[config.mk]
export PLATFORM = asap7
export DESIGN_NAME = load_store_unit
export DESIGN_NICKNAME = d
export VERILOG_FILES = /design/src/rtl/load_store_unit.sv
export SDC_FILE = /design/constraint.sdc
export NUM_CORES = 1
export LEC_CHECK = 0
export ABC_AREA = 1
export BUFFER_PORTS_ARGS = -buffer_cell BUFx2_ASAP7_75t_R
export CAP_MARGIN = 0
export CORE_MARGIN = 1
export CORE_UTILIZATION = 59
export CORNER = BC
export DETAILED_ROUTE_END_ITERATION = 16
export PLACE_DENSITY = 0.89
export RECOVER_POWER = 25
export SLEW_MARGIN = 20
export SYNTH_ARGS = -nofsm -noshare
export SYNTH_HDL_FRONTEND = slang
export SYNTH_SLANG_ARGS = --single-unit
[constraint.sdc]
# times in ps, capacitances in fF
create_clock -name clk -period 560 [get_ports clk]
set_input_delay 84 -clock clk [delete_from_list [all_inputs] [get_ports clk]]
set_output_delay 84 -clock clk [all_outputs]
set_load 5 [all_outputs]
[src/rtl/load_store_unit.sv]
// Memory-access stage: byte/half/word loads and stores over a single-outstanding req/ack bus.
// Optional ack timeout is enabled by defining LSU_TIMEOUT_EN.
module load_store_unit #(
  parameter int DATA_WIDTH     = 32,
  parameter int TIMEOUT_CYCLES = 255
) (
  input  logic                  clk,
  input  logic                  rst_n,
  input  logic                  ex_valid,
  output logic                  ex_ready,
  input  logic [DATA_WIDTH-1:0] ALU_o,
  input  logic [DATA_WIDTH-1:0] WD,
  input  logic                  MemRead,
  input  logic                  MemWrite,
  input  logic [2:0]            Funct3,
  output logic                  mem_req,
  output logic                  mem_we,
  output logic [DATA_WIDTH-1:0] mem_addr,
  output logic [DATA_WIDTH-1:0] mem_wdata,
  output logic [3:0]            mem_be,
  input  logic                  mem_ack,
  input  logic [DATA_WIDTH-1:0] mem_rdata,
  output logic                  wb_valid,
  output logic [DATA_WIDTH-1:0] Result,
  output logic                  err
);

  typedef enum logic {IDLE, REQ} state_t;

  state_t state, state_nx;

  logic [DATA_WIDTH-1:0] addr_q;
  logic [DATA_WIDTH-1:0] wdata_q;
  logic [3:0]            be_q;
  logic [2:0]            f3_q;
  logic                  we_q;

  logic                  hs, is_mem, illegal, misal, go, done, tmo;
  logic [3:0]            st_be;
  logic [DATA_WIDTH-1:0] st_wdata;
  logic [DATA_WIDTH-1:0] ld_data;
  logic [7:0]            ld_byte;
  logic [15:0]           ld_half;

  assign ex_ready  = (state == IDLE);
  assign mem_req   = (state == REQ);
  assign mem_we    = we_q;
  assign mem_addr  = {addr_q[DATA_WIDTH-1:2], 2'b00};
  assign mem_wdata = wdata_q;
  assign mem_be    = be_q;

  assign hs      = ex_valid & ex_ready;
  assign is_mem  = MemRead | MemWrite;
  assign illegal = (MemRead & MemWrite)
                 | (MemRead & ((Funct3 == 3'b011) | (Funct3[2:1] == 2'b11)))
                 | (MemWrite & Funct3[2]);
  assign misal   = ((Funct3[1:0] == 2'b01) & ALU_o[0])
                 | ((Funct3[1:0] == 2'b10) & (|ALU_o[1:0]));
  assign go      = hs & is_mem & ~illegal & ~misal;
  assign done    = (state == REQ) & mem_ack;

`ifdef LSU_TIMEOUT_EN
  localparam int CLOG = $clog2(TIMEOUT_CYCLES + 1);
  localparam int CW   = (CLOG > 8) ? CLOG : 8;

  logic [CW-1:0] cnt;

  // cnt counts REQ cycles already spent without ack
  assign tmo = (state == REQ) & ~mem_ack
             & (cnt == CW'(TIMEOUT_CYCLES - 1));

  always_ff @(posedge clk) begin
    if (!rst_n) begin
      cnt <= '0;
    end else if (go) begin
      cnt <= '0;
    end else if ((state == REQ) && !mem_ack) begin
      cnt <= cnt + 1'b1;
    end
  end
`else
  logic unused_cfg;
  assign tmo        = 1'b0;
  assign unused_cfg = (TIMEOUT_CYCLES == 0);
`endif

  always_comb begin
    st_be    = 4'b1111;
    st_wdata = WD;
    unique case (1'b1)
      Funct3[1:0] == 2'b00: begin
        st_be    = 4'b0001 << ALU_o[1:0];
        st_wdata = {4{WD[7:0]}};
      end
      Funct3[1:0] == 2'b01: begin
        st_be    = ALU_o[1] ? 4'b1100 : 4'b0011;
        st_wdata = {2{WD[15:0]}};
      end
      default: ;
    endcase
  end

  assign ld_byte = mem_rdata[{addr_q[1:0], 3'b000} +: 8];
  assign ld_half = mem_rdata[{addr_q[1], 4'b0000} +: 16];

  always_comb begin
    ld_data = mem_rdata;
    unique case (1'b1)
      f3_q == 3'b000: ld_data = {{24{ld_byte[7]}}, ld_byte};
      f3_q == 3'b001: ld_data = {{16{ld_half[15]}}, ld_half};
      f3_q == 3'b100: ld_data = {24'd0, ld_byte};
      f3_q == 3'b101: ld_data = {16'd0, ld_half};
      default: ;
    endcase
  end

  always_comb begin
    state_nx = state;
    unique case (state)
      IDLE: if (go) state_nx = REQ;
      REQ:  if (done || tmo) state_nx = IDLE;
      default: state_nx = IDLE;
    endcase
  end

  always_ff @(posedge clk) begin
    if (!rst_n) begin
      state    <= IDLE;
      addr_q   <= '0;
      wdata_q  <= '0;
      be_q     <= '0;
      f3_q     <= '0;
      we_q     <= 1'b0;
      wb_valid <= 1'b0;
      err      <= 1'b0;
      Result   <= '0;
    end else begin
      state    <= state_nx;
      wb_valid <= 1'b0;
      err      <= 1'b0;
      if (hs && !go) begin
        wb_valid <= 1'b1;
        err      <= is_mem;
        Result   <= ALU_o;
      end
      if (go) begin
        addr_q  <= ALU_o;
        f3_q    <= Funct3;
        we_q    <= MemWrite;
        be_q    <= MemWrite ? st_be : 4'b1111;
        wdata_q <= MemWrite ? st_wdata : '0;
      end
      if (done) begin
        wb_valid <= 1'b1;
        Result   <= we_q ? addr_q : ld_data;
      end else if (tmo) begin
        wb_valid <= 1'b1;
        err      <= 1'b1;
        Result   <= addr_q;
      end
    end
  end

endmodule

==> results of run 1 <==
cell usage after synthesis, drive strengths merged, types with 6 or more instances:
cell    count
NOR2       60
OAI21      50
AND2       18
AND3       29
OA21      101
AOI21      74
AO221       8
BUF        92
DFFHQN    107
AO21       85
NAND3      13
AOI211      6
AOI22       8
INV       159
NAND2      68
per-layer routing:
metal,GRT usage,wire [µm],vias up,share of wire
M4,0.0486,294,127,0.13
M6,0,0,0,0
M1,-,-,3064,-
M5,0.0478,120,0,0.053
M7,0,0,-,0
M2,0.255,770,4051,0.34
M3,0.242,1070,577,0.47
cells in the final DEF (no fill, tap or decap), types with 2 or more instances in the layout:
cell type / n
AND2x2: 18
AND3x1: 29
AO21x1: 85
AO221x1: 8
AOI211x1: 6
AOI21x1: 74
AOI22x1: 8
BUFx12: 2
BUFx2: 207
BUFx3: 4
BUFx4: 9
DFFHQNx1: 107
INVx1: 153
INVx2: 6
INVx5: 2
NAND2x1: 65
NAND2x2: 3
NAND3x1: 12
NOR2x1: 56
NOR2x2: 4
OA21x2: 101
OAI21x1: 50
TIELOx1: 2
path summary, 6_finish.rpt:
path / start / end
max reg2reg: mem_req / Result[5]
min reg2reg: mem_be[1] / mem_be[1]
max: mem_ack / Result[5]
min: mem_be[1] / mem_be[1]
flip-flops by register name, indices dropped and copies added (netlist names):
name / count
mem_wdata: 32
mem_we: 1
err: 1
mem_be: 4
Result: 32
mem_req: 1
f3_q: 3
wb_valid: 1
addr_q: 32
worst reg2reg max path, stage delays in order (launching register included):
cell and delay (ps):
DFFHQNx1 53, NOR2x1 12, BUFx3 39, INVx1 98, NAND2x2 111, INVx1 64
AOI21x1 21, NOR2x1 9
cells by family after synthesis:
logic type | count (synthesis) | share of synthesized area
other | 1 | 0.000439
AOI/OAI and AO/OA | 334 | 0.361
DFF | 107 | 0.313
and+or+nand+nor | 188 | 0.180
buffers and inverters | 251 | 0.146
where the power goes:
| group | total (mW) | internal, mW | switching (mW) |
|---|---|---|---|
| registers | 0.326 | 0.314 | 0.0125 |
| clock network | 0.198 | 0.0948 | 0.103 |
| logic | 0.237 | 0.0936 | 0.143 |
| total | 0.761 | 0.502 | 0.259 |
area by class of cell:
class                           instances  area [µm²]
Timing Repair Buffer                  212        15.6
Fill cell                             902        51.7
Sequential cell                       107        31.2
Multi-Input combinational cell        522        53.8
Tap cell                               94        2.74
Clock inverter                          3       0.277
Inverter                              159        7.04
Clock buffer                           13        1.94
Tie cell                                2      0.0875
==> flow_metrics.py, run 1 <==
metrics = {
    "outcome": {
        "status": "complete, no violations",
    },
    "cts": {
        "post-cts-setup-buffer-count": 0,
        "cts.sinks": 107,
        "cts_tree": "built",
        "clockRootBuffer": "BUFx4",
        "path_clk_slew_ps": 23,
        "cts_max_level": 3,
        "cts-buffers-inserted": 9,
        "worstSkewPairLatency_ps": 50,
        "cts_hold_buf": 0,
        "cts_resized": 0,
        "cts_buffer_depth": 2,
    },
    "global_route": {
        "track_usage": 0.121,
        "grt.overflow.total": 0,
        "grt_pass1_vias": 7360,
        "grt_max_degree": 72,
        "grt_pass1_wl_um": 3530,
    },
    "pwr": {
        "irDropWorstVdd_uv": 2030,
        "power.leakage_nw": 68.6,
        "finalPower_uw": 761,
        "power_density_nw_per_um2": 6750,
    },
    "place": {
        "post-place-ws_ps": 112,
        "dp_hpwl_um": 1680,
        "place_inst": 1096,
        "gp_congestion": 0.573,
        "io_buffer_count": 207,
        "place_area_um2": 111,
    },
    "drt": {
        "drt_first_pass_iters": 4,
        "wire_per_inst_um": 2.03,
        "drc_errors": 0,
        "vias": 7819,
        "ant_nets": 0,
        "drtIter0Drc": 151,
        "drt-total-wl_um": 2250,
        "avgViaCountPerCell": 7.03,
    },
    "floorplan": {
        "floorplan.die.width_um": 15.0,
        "start_util": 0.605,
        "die_area_um2": 225,
        "rows": 47,
        "core_um2": 164,
        "pin_count": 210,
        "die_y_um": 15.0,
    },
    "layout": {
        "layout-drive-gt1-share": 0.356,
        "utilization": 0.685,
        "antennaDiodeCount": 0,
        "layoutNonFillerInstCount": 1112,
        "fin_area_um2": 113,
        "fin_nets": 1118,
        "area_growth_pct": 13.2,
    },
    "timing": {
        "clock.fmax_ghz": 2.42,
        "maxSlewHeadroom": 0.190,
        "fin_tns_setup_ps": 0,
        "clock_skew_ps": 3.35,
        "hold_violations": 0,
        "setup_slack_ps": 147,
        "whs_ps": 41.3,
        "tightest_slew_ps": 259,
        "min_period_ps": 413,
        "fin_crit_sh": 0.738,
        "slew_violations": 0,
        "finalSetupViolCount": 0,
        "rsz0062_at_grt": "no",
    },
    "synth": {
        "synth_area_um2": 99.6,
        "netlist-cell-type-count": 26,
        "synthTopCellsByArea": "DFFHQNx1 (31%), OA21x2 (10%), AOI21x1 (8.7%), AO21x1 (7.5%), INVx1 (6.7%)",
        "synth-seq-cells": 107,
        "ys_warn_count": 1,
        "synth_area_leader_cell": "DFFHQNx1",
        "async_flop_share": 0,
        "synth_top_flop_cell": "DFFHQNx1",
        "synth.avg_cell_area_um2": 0.113,
        "seq_area_frac_synth": 0.313,
        "synth_top_cell_area_share": 0.313,
        "postSynthCellCount": 881,
    },
    "setup_path": {
        "cp_data_arrival_time_ps": 462,
        "cp.depth": 9,
        "crit_path_frequent_cell": "INVx1",
        "crit_path_start_kind": "primary input",
        "cp-end-kind": "flop",
        "slowest_stage": "NAND2x2",
        "rr_worst_depth": 7,
        "path_cells": "BUFx2 > INVx1 > NOR2x1 > BUFx3 > INVx1 > NAND2x2 > INVx1 > AOI21x1 > NOR2x1",
        "r2r_slack_ps": 155,
        "worstPathRequired_ps": 609,
        "critPathKind": "primary input to flop",
        "cp_max_fo": 41,
        "critical_path.max_stage_delay_ps": 108,
        "cp.buffers_inverters": 5,
        "crit_family": "buffers and inverters",
    },
    "run": {
        "max_cap_violations": 0,
    },
    "hold_path": {
        "min_path_cells": 1,
        "hp-class": "flop to flop",
    },
}
(Power assumes the default switching activity.)
==> run 2, diff against run 1 <==
--- a/config.mk
+++ b/config.mk
@@ -9,10 +9,10 @@
 export BUFFER_PORTS_ARGS = -buffer_cell BUFx2_ASAP7_75t_R
 export CAP_MARGIN = 0
 export CORE_MARGIN = 1
-export CORE_UTILIZATION = 59
+export CORE_UTILIZATION = 54
 export CORNER = BC
 export DETAILED_ROUTE_END_ITERATION = 16
-export PLACE_DENSITY = 0.89
+export PLACE_DENSITY = 0.83
 export RECOVER_POWER = 25
 export SLEW_MARGIN = 20
 export SYNTH_ARGS = -nofsm -noshare
==> constraint.sdc (replaced) <==
# times in ps, capacitances in fF
create_clock -name clk -period 380 [get_ports clk]
set_input_delay 57 -clock clk [delete_from_list [all_inputs] [get_ports clk]]
set_output_delay 57 -clock clk [all_outputs]
set_load 5 [all_outputs]
==> flow_metrics.py, run 2 (synthesized netlist as in run 1, its figures left out) <==
metrics = {
    "pwr": {
        "power.switching_uw": 389,
        "seqPwrFrac": 0.413,
        "power.leakage_nw": 70.3,
        "p_int_uw": 767,
        "irDropWorstVdd_uv": 3300,
        "finalPower_mw": 1.16,
        "power_density_nw_per_um2": 10100,
        "combPwrFrac": 0.303,
        "clockPowerShare": 0.283,
        "switching_share": 0.336,
    },
    "outcome": {
        "status": "complete, no violations",
    },
    "cts": {
        "clockRootBuffer": "BUFx4",
        "cts_tree": "built",
        "path_clk_slew_ps": 25,
        "cts-buffers-inserted": 9,
        "cts_max_level": 3,
        "worstSkewPairLatency_ps": 51,
        "post-cts-setup-buffer-count": 0,
        "cts_buffer_depth": 2,
        "cts.sinks": 107,
        "cts_resized": 0,
        "cts_hold_buf": 0,
    },
    "drt": {
        "vias": 7824,
        "wire_per_inst_um": 2.04,
        "drt_first_pass_iters": 4,
        "drc_errors": 0,
        "drtIter0Drc": 142,
        "avgViaCountPerCell": 6.95,
        "drt-total-wl_um": 2300,
        "ant_nets": 0,
    },
    "setup_path": {
        "crit_path_start_kind": "flop",
        "crit_end": "Result[17]",
        "rr_endpoint": "Result[17]",
        "critPathLaunch": "f3_q[1]",
        "r2r_slack_ps": 91,
        "reg2reg_from": "f3_q[1]",
        "worstPathRequired_ps": 422,
        "critPathKind": "flop to flop",
        "rr_worst_depth": 6,
        "cp_data_arrival_time_ps": 331,
        "cp-end-kind": "flop",
        "cp_max_fo": 23,
    },
    "floorplan": {
        "rows": 49,
        "floorplan.die.width_um": 15.6,
        "start_util": 0.557,
        "pin_count": 210,
        "die_y_um": 15.6,
        "core_um2": 179,
        "die_area_um2": 243,
    },
    "global_route": {
        "grt_pass1_wl_um": 3610,
        "track_usage": 0.114,
        "grt_pass1_vias": 7338,
        "grt_max_degree": 43,
        "grt.overflow.total": 0,
    },
    "layout": {
        "fin_nets": 1127,
        "area_growth_pct": 15.0,
        "num-fill-cells": 968,
        "final_common_cell": "BUFx2",
        "seqCellArea_um2": 31.2,
        "antennaDiodeCount": 0,
        "multiInputGateArea_um2": 53.8,
        "layout-drive-gt1-share": 0.361,
        "mostFrequentLayoutCells": "BUFx2 (207), INVx1 (153), DFFHQNx1 (107), OA21x2 (101), AO21x1 (85)",
        "utilization": 0.641,
    },
    "hold_path": {
        "hp-class": "primary input to flop",
    },
    "timing": {
        "fin_crit_sh": 0.761,
        "rsz0062_at_grt": "no",
        "maxSlewHeadroom": 0.526,
        "tightest_slew_ps": 152,
        "setup_slack_ps": 90.9,
        "min_period_ps": 289,
        "slew_violations": 0,
        "clock.fmax_ghz": 3.46,
        "finalSetupViolCount": 0,
        "fin_tns_setup_ps": 0,
        "hold_violations": 0,
        "clock_skew_ps": 3.91,
    },
    "place": {
        "dp_hpwl_um": 1770,
        "io_buffer_count": 207,
        "post-place-ws_ps": 70.1,
        "gp_congestion": 0.572,
    },
    "run": {
        "max_cap_violations": 0,
    },
}
[run 2: changes by cell type in the layout (fill, tap and decap cells not counted)]
cell,change
BUFx4f,-1
BUFx3,+4
BUFx12,-2
INVx3,+1
BUFx24,+2
CKINVDCx5p33,+1
BUFx6f,+5
INVx5,-1
[run 2: power by group through the flow]
stage | clock network [mW] | registers [mW] | logic [mW]
2_1_floorplan | 0 | 0.491 | 0.285
3_3_place_gp | 0 | 0.495 | 0.348
3_5_place_dp | 0 | 0.495 | 0.351
4_1_cts | 0.329 | 0.478 | 0.351
5_1_grt | 0.339 | 0.479 | 0.365
6_report | 0.327 | 0.478 | 0.351
[run 2: final cells by class]
class                           count  area share
Multi-Input combinational cell    522       0.470
Inverter                          159      0.0615
Timing Repair Buffer              221       0.146
Tap cell                           98      0.0250
Clock buffer                       12      0.0195
Clock inverter                      4     0.00497
Sequential cell                   107       0.273
Tie cell                            2    0.000764
[run 2: worst max-delay path, cell delays in order, from the launching register on]
cell,delay (ps)
DFFHQNx1,85
INVx2,62
NOR2x2,41
AND3x1,27
NOR2x2,24
AO21x1,26
AOI21x1,8
[run 2: metal layers]
layer / share of wire / GRT usage / up-vias / routed length [µm]
M1: - / - / 3082 / -
M2: 0.36 / 0.253 / 4051 / 818
M3: 0.47 / 0.221 / 565 / 1070
M4: 0.13 / 0.0465 / 126 / 291
M5: 0.051 / 0.0396 / 0 / 117
M6: 0 / 0 / 0 / 0
M7: 0 / 0 / - / 0
[run 2: how the worst min path moves through the flow]
stage              start            to  depth (start not counted)
2_1_floorplan  mem_be[0]     mem_be[0]                          1
3_3_place_gp   mem_be[1]     mem_be[1]                          1
3_5_place_dp   mem_be[0]     mem_be[0]                          1
4_1_cts            WD[4]  mem_wdata[4]                          3
5_1_grt            WD[4]  mem_wdata[4]                          3
6_report           WD[6]  mem_wdata[6]                          3
[run 2: per-stage QoR]
stage | hold WS (ps) | cell area (µm²) | std cells
CTS | 16.4 | 114 | 1125
detailed placement | 40.4 | 112 | 1109
finish | 18.1 | 114 | 1125
floorplan | 39.1 | 99.6 | 882
global placement | 40.4 | 112 | 1109
global route | 15.4 | 114 | 1125
==> run 3, diff against run 2 <==
--- a/config.mk
+++ b/config.mk
@@ -5,14 +5,14 @@
 export SDC_FILE = /design/constraint.sdc
 export NUM_CORES = 1
 export LEC_CHECK = 0
-export ABC_AREA = 1
+export ABC_AREA = 0
 export BUFFER_PORTS_ARGS = -buffer_cell BUFx2_ASAP7_75t_R
 export CAP_MARGIN = 0
 export CORE_MARGIN = 1
 export CORE_UTILIZATION = 54
 export CORNER = BC
 export DETAILED_ROUTE_END_ITERATION = 16
-export PLACE_DENSITY = 0.83
+export PLACE_DENSITY = 0.84
 export RECOVER_POWER = 25
 export SLEW_MARGIN = 20
 export SYNTH_ARGS = -nofsm -noshare
==> constraint.sdc (replaced) <==
# times in ps, capacitances in fF
create_clock -name clk -period 290 [get_ports clk]
set_input_delay 43.5 -clock clk [delete_from_list [all_inputs] [get_ports clk]]
set_output_delay 43.5 -clock clk [all_outputs]
set_load 5 [all_outputs]
==> flow_metrics.py, run 3 <==
metrics = {
    "outcome": {
        "status": "complete, no violations",
    },
    "place": {
        "dp_hpwl_um": 1750,
        "post-place-ws_ps": 36.1,
        "gp_congestion": 0.581,
        "place_inst": 1020,
        "io_buffer_count": 207,
    },
    "synth": {
        "netlist-cell-type-count": 25,
        "yosys-top-cells-count": "INVx1 (119), DFFHQNx1 (107), AO21x1 (89)",
        "async_flop_share": 0,
        "synth-seq-cells": 107,
        "synth_top_flop_cell": "DFFHQNx1",
        "seq_area_frac_synth": 0.340,
        "synth_top_cell_area_share": 0.340,
        "synth_most_common_cell": "INVx1",
        "ys_warn_count": 1,
        "postSynthCellCount": 790,
        "synth.avg_cell_area_um2": 0.116,
        "synth_area_um2": 91.8,
        "synthTopCellsByArea": "DFFHQNx1 (34%), OA211x2 (11%), AO21x1 (8.5%), AND2x2 (7.1%), OA21x2 (6.8%)",
        "synth_area_leader_cell": "DFFHQNx1",
    },
    "layout": {
        "mostFrequentLayoutCells": "BUFx2 (208), INVx1 (119), DFFHQNx1 (107), AO21x1 (89), OA211x2 (83)",
        "antennaDiodeCount": 0,
        "multiInputGateArea_um2": 48.0,
        "num-fill-cells": 938,
        "final_common_cell": "BUFx2",
        "fin_nets": 1042,
        "area_growth_pct": 16.8,
        "seqCellArea_um2": 31.2,
        "layoutNonFillerInstCount": 1036,
        "layout-drive-gt1-share": 0.524,
    },
    "global_route": {
        "globalRoutem3Util": 0.236,
        "grt_pass1_vias": 7184,
        "track_usage": 0.122,
        "grt.overflow.total": 0,
        "grt_max_degree": 54,
        "grtUsagem2": 0.266,
        "busiest_layer": "M2",
        "use_m4": 0.0515,
        "grt_pass1_wl_um": 3560,
    },
    "cts": {
        "cts_buffer_depth": 2,
        "cts_resized": 0,
        "cts-buffers-inserted": 9,
        "cts.sinks": 107,
        "path_clk_slew_ps": 24,
        "worstSkewPairLatency_ps": 50,
        "cts_hold_buf": 0,
        "post-cts-setup-buffer-count": 0,
        "clockRootBuffer": "BUFx4",
        "cts_max_level": 3,
        "cts_tree": "built",
    },
    "setup_path": {
        "slowest_stage": "DFFHQNx1",
        "cp.buffers_inverters": 0,
        "critical_path.max_stage_delay_ps": 53,
        "cp-end-kind": "flop",
        "cp_data_arrival_time_ps": 295,
        "worstPathRequired_ps": 331,
        "crit_family": "compound AO/OA/AOI/OAI gates",
        "reg2reg_from": "addr_q[1]",
        "path_cells": "AND2x2 > AO21x1 > AO32x1 > AOI211x1 > OA211x2 > AOI211x1",
        "critPathKind": "flop to flop",
        "crit_path_frequent_cell": "AOI211x1",
        "crit_path_start_kind": "flop",
        "rr_worst_depth": 6,
        "rr_endpoint": "Result[15]",
        "cp_max_fo": 12,
        "r2r_slack_ps": 36,
    },
    "timing": {
        "fin_tns_setup_ps": 0,
        "slew_violations": 0,
        "fin_crit_sh": 0.875,
        "maxSlewHeadroom": 0.675,
        "setup_slack_ps": 36.1,
        "tightest_slew_ps": 104,
        "finalSetupViolCount": 0,
        "min_period_ps": 254,
        "clock.fmax_ghz": 3.94,
        "hold_violations": 0,
        "clock_skew_ps": 3.49,
        "rsz0062_at_grt": "no",
    },
    "drt": {
        "vias": 7817,
        "wire_per_inst_um": 2.23,
        "drt-total-wl_um": 2310,
        "drt_first_pass_iters": 4,
        "drtIter0Drc": 254,
        "ant_nets": 0,
        "drc_errors": 0,
        "avgViaCountPerCell": 7.55,
    },
    "floorplan": {
        "rows": 47,
        "die_area_um2": 226,
        "start_util": 0.558,
        "core_um2": 164,
        "die_y_um": 15.0,
        "floorplan.die.width_um": 15.0,
        "pin_count": 210,
    },
    "pwr": {
        "power.switching_uw": 462,
        "switching_share": 0.302,
        "irDropWorstVdd_uv": 4280,
        "clockPowerShare": 0.295,
        "combPwrFrac": 0.293,
        "seqPwrFrac": 0.412,
        "power.leakage_nw": 71.2,
        "power_density_nw_per_um2": 14300,
        "p_int_mw": 1.07,
    },
    "hold_path": {
        "min_from": "mem_ack",
        "min_path_cells": 3,
        "holdPathEnd": "mem_req",
        "hp-class": "primary input to flop",
    },
    "run": {
        "max_cap_violations": 0,
    },
}
## run 3: per-stage QoR
step	util	power, mW	cell area [µm²]	hold slack (ps)
after CTS	0.652	1.53	107	14.1
after floorplan	-	1.00	91.8	35.1
after detailed placement	0.634	1.10	104	36.4
after global routing	0.652	1.56	107	13.2
final	0.652	1.53	107	16.1
after global placement	0.634	1.09	104	36.1
## run 3: layer usage
| metal | up-vias | wire [µm] |
|---|---|---|
| M1 | 2981 | - |
| M2 | 4082 | 768 |
| M3 | 642 | 1060 |
| M4 | 112 | 358 |
| M5 | 0 | 121 |
| M6 | 0 | 0 |
| M7 | - | 0 |
## run 3: cell families (layout without fill, tap and decap cells)
kind of cell / after synthesis / after routing / synth area share
AO/OA/AOI/OAI: 295 / 295 / 0.354
buffers and inverters: 213 / 364 / 0.136
flip-flops: 107 / 107 / 0.340
other: 1 / 2 / 0.000477
AND/OR/NAND/NOR: 174 / 174 / 0.169
## run 3: tightest hold or removal path: stages
cell	delay, ps
BUFx2	13
NOR2x1	7
OA21x2	16
## run 3: worst max-delay path by stage
| stage | from | to | slack (ps) | cells after the start |
|---|---|---|---|---|
| final | addr_q[1] | Result[15] | 36 | 6 |
| after floorplan | mem_req | Result[24] | 50 | 7 |
| after global placement | mem_rdata[15] | Result[15] | 36 | 7 |
| after CTS | addr_q[1] | Result[15] | 38 | 6 |
| after detailed placement | mem_rdata[15] | Result[15] | 36 | 7 |
| after global routing | addr_q[1] | Result[15] | 27 | 6 |
## run 3: power by group through the flow
| stage | clock, mW | combinational [mW] | sequential, mW |
|---|---|---|---|
| CTS | 0.452 | 0.448 | 0.629 |
| detailed placement | 0 | 0.447 | 0.651 |
| global route | 0.467 | 0.465 | 0.631 |
| global placement | 0 | 0.444 | 0.650 |
| finish | 0.451 | 0.448 | 0.629 |
| floorplan | 0 | 0.355 | 0.650 |
## run 3: cell type report
cell class                 count  share of cell area
sequential                   107               0.291
tie                            2            0.000816
timing repair buffer         228               0.158
multi-input combinational    469               0.448
clock inverter                 1             0.00299
inverter                     120              0.0491
clock buffer                  15              0.0248
tap                           94              0.0256
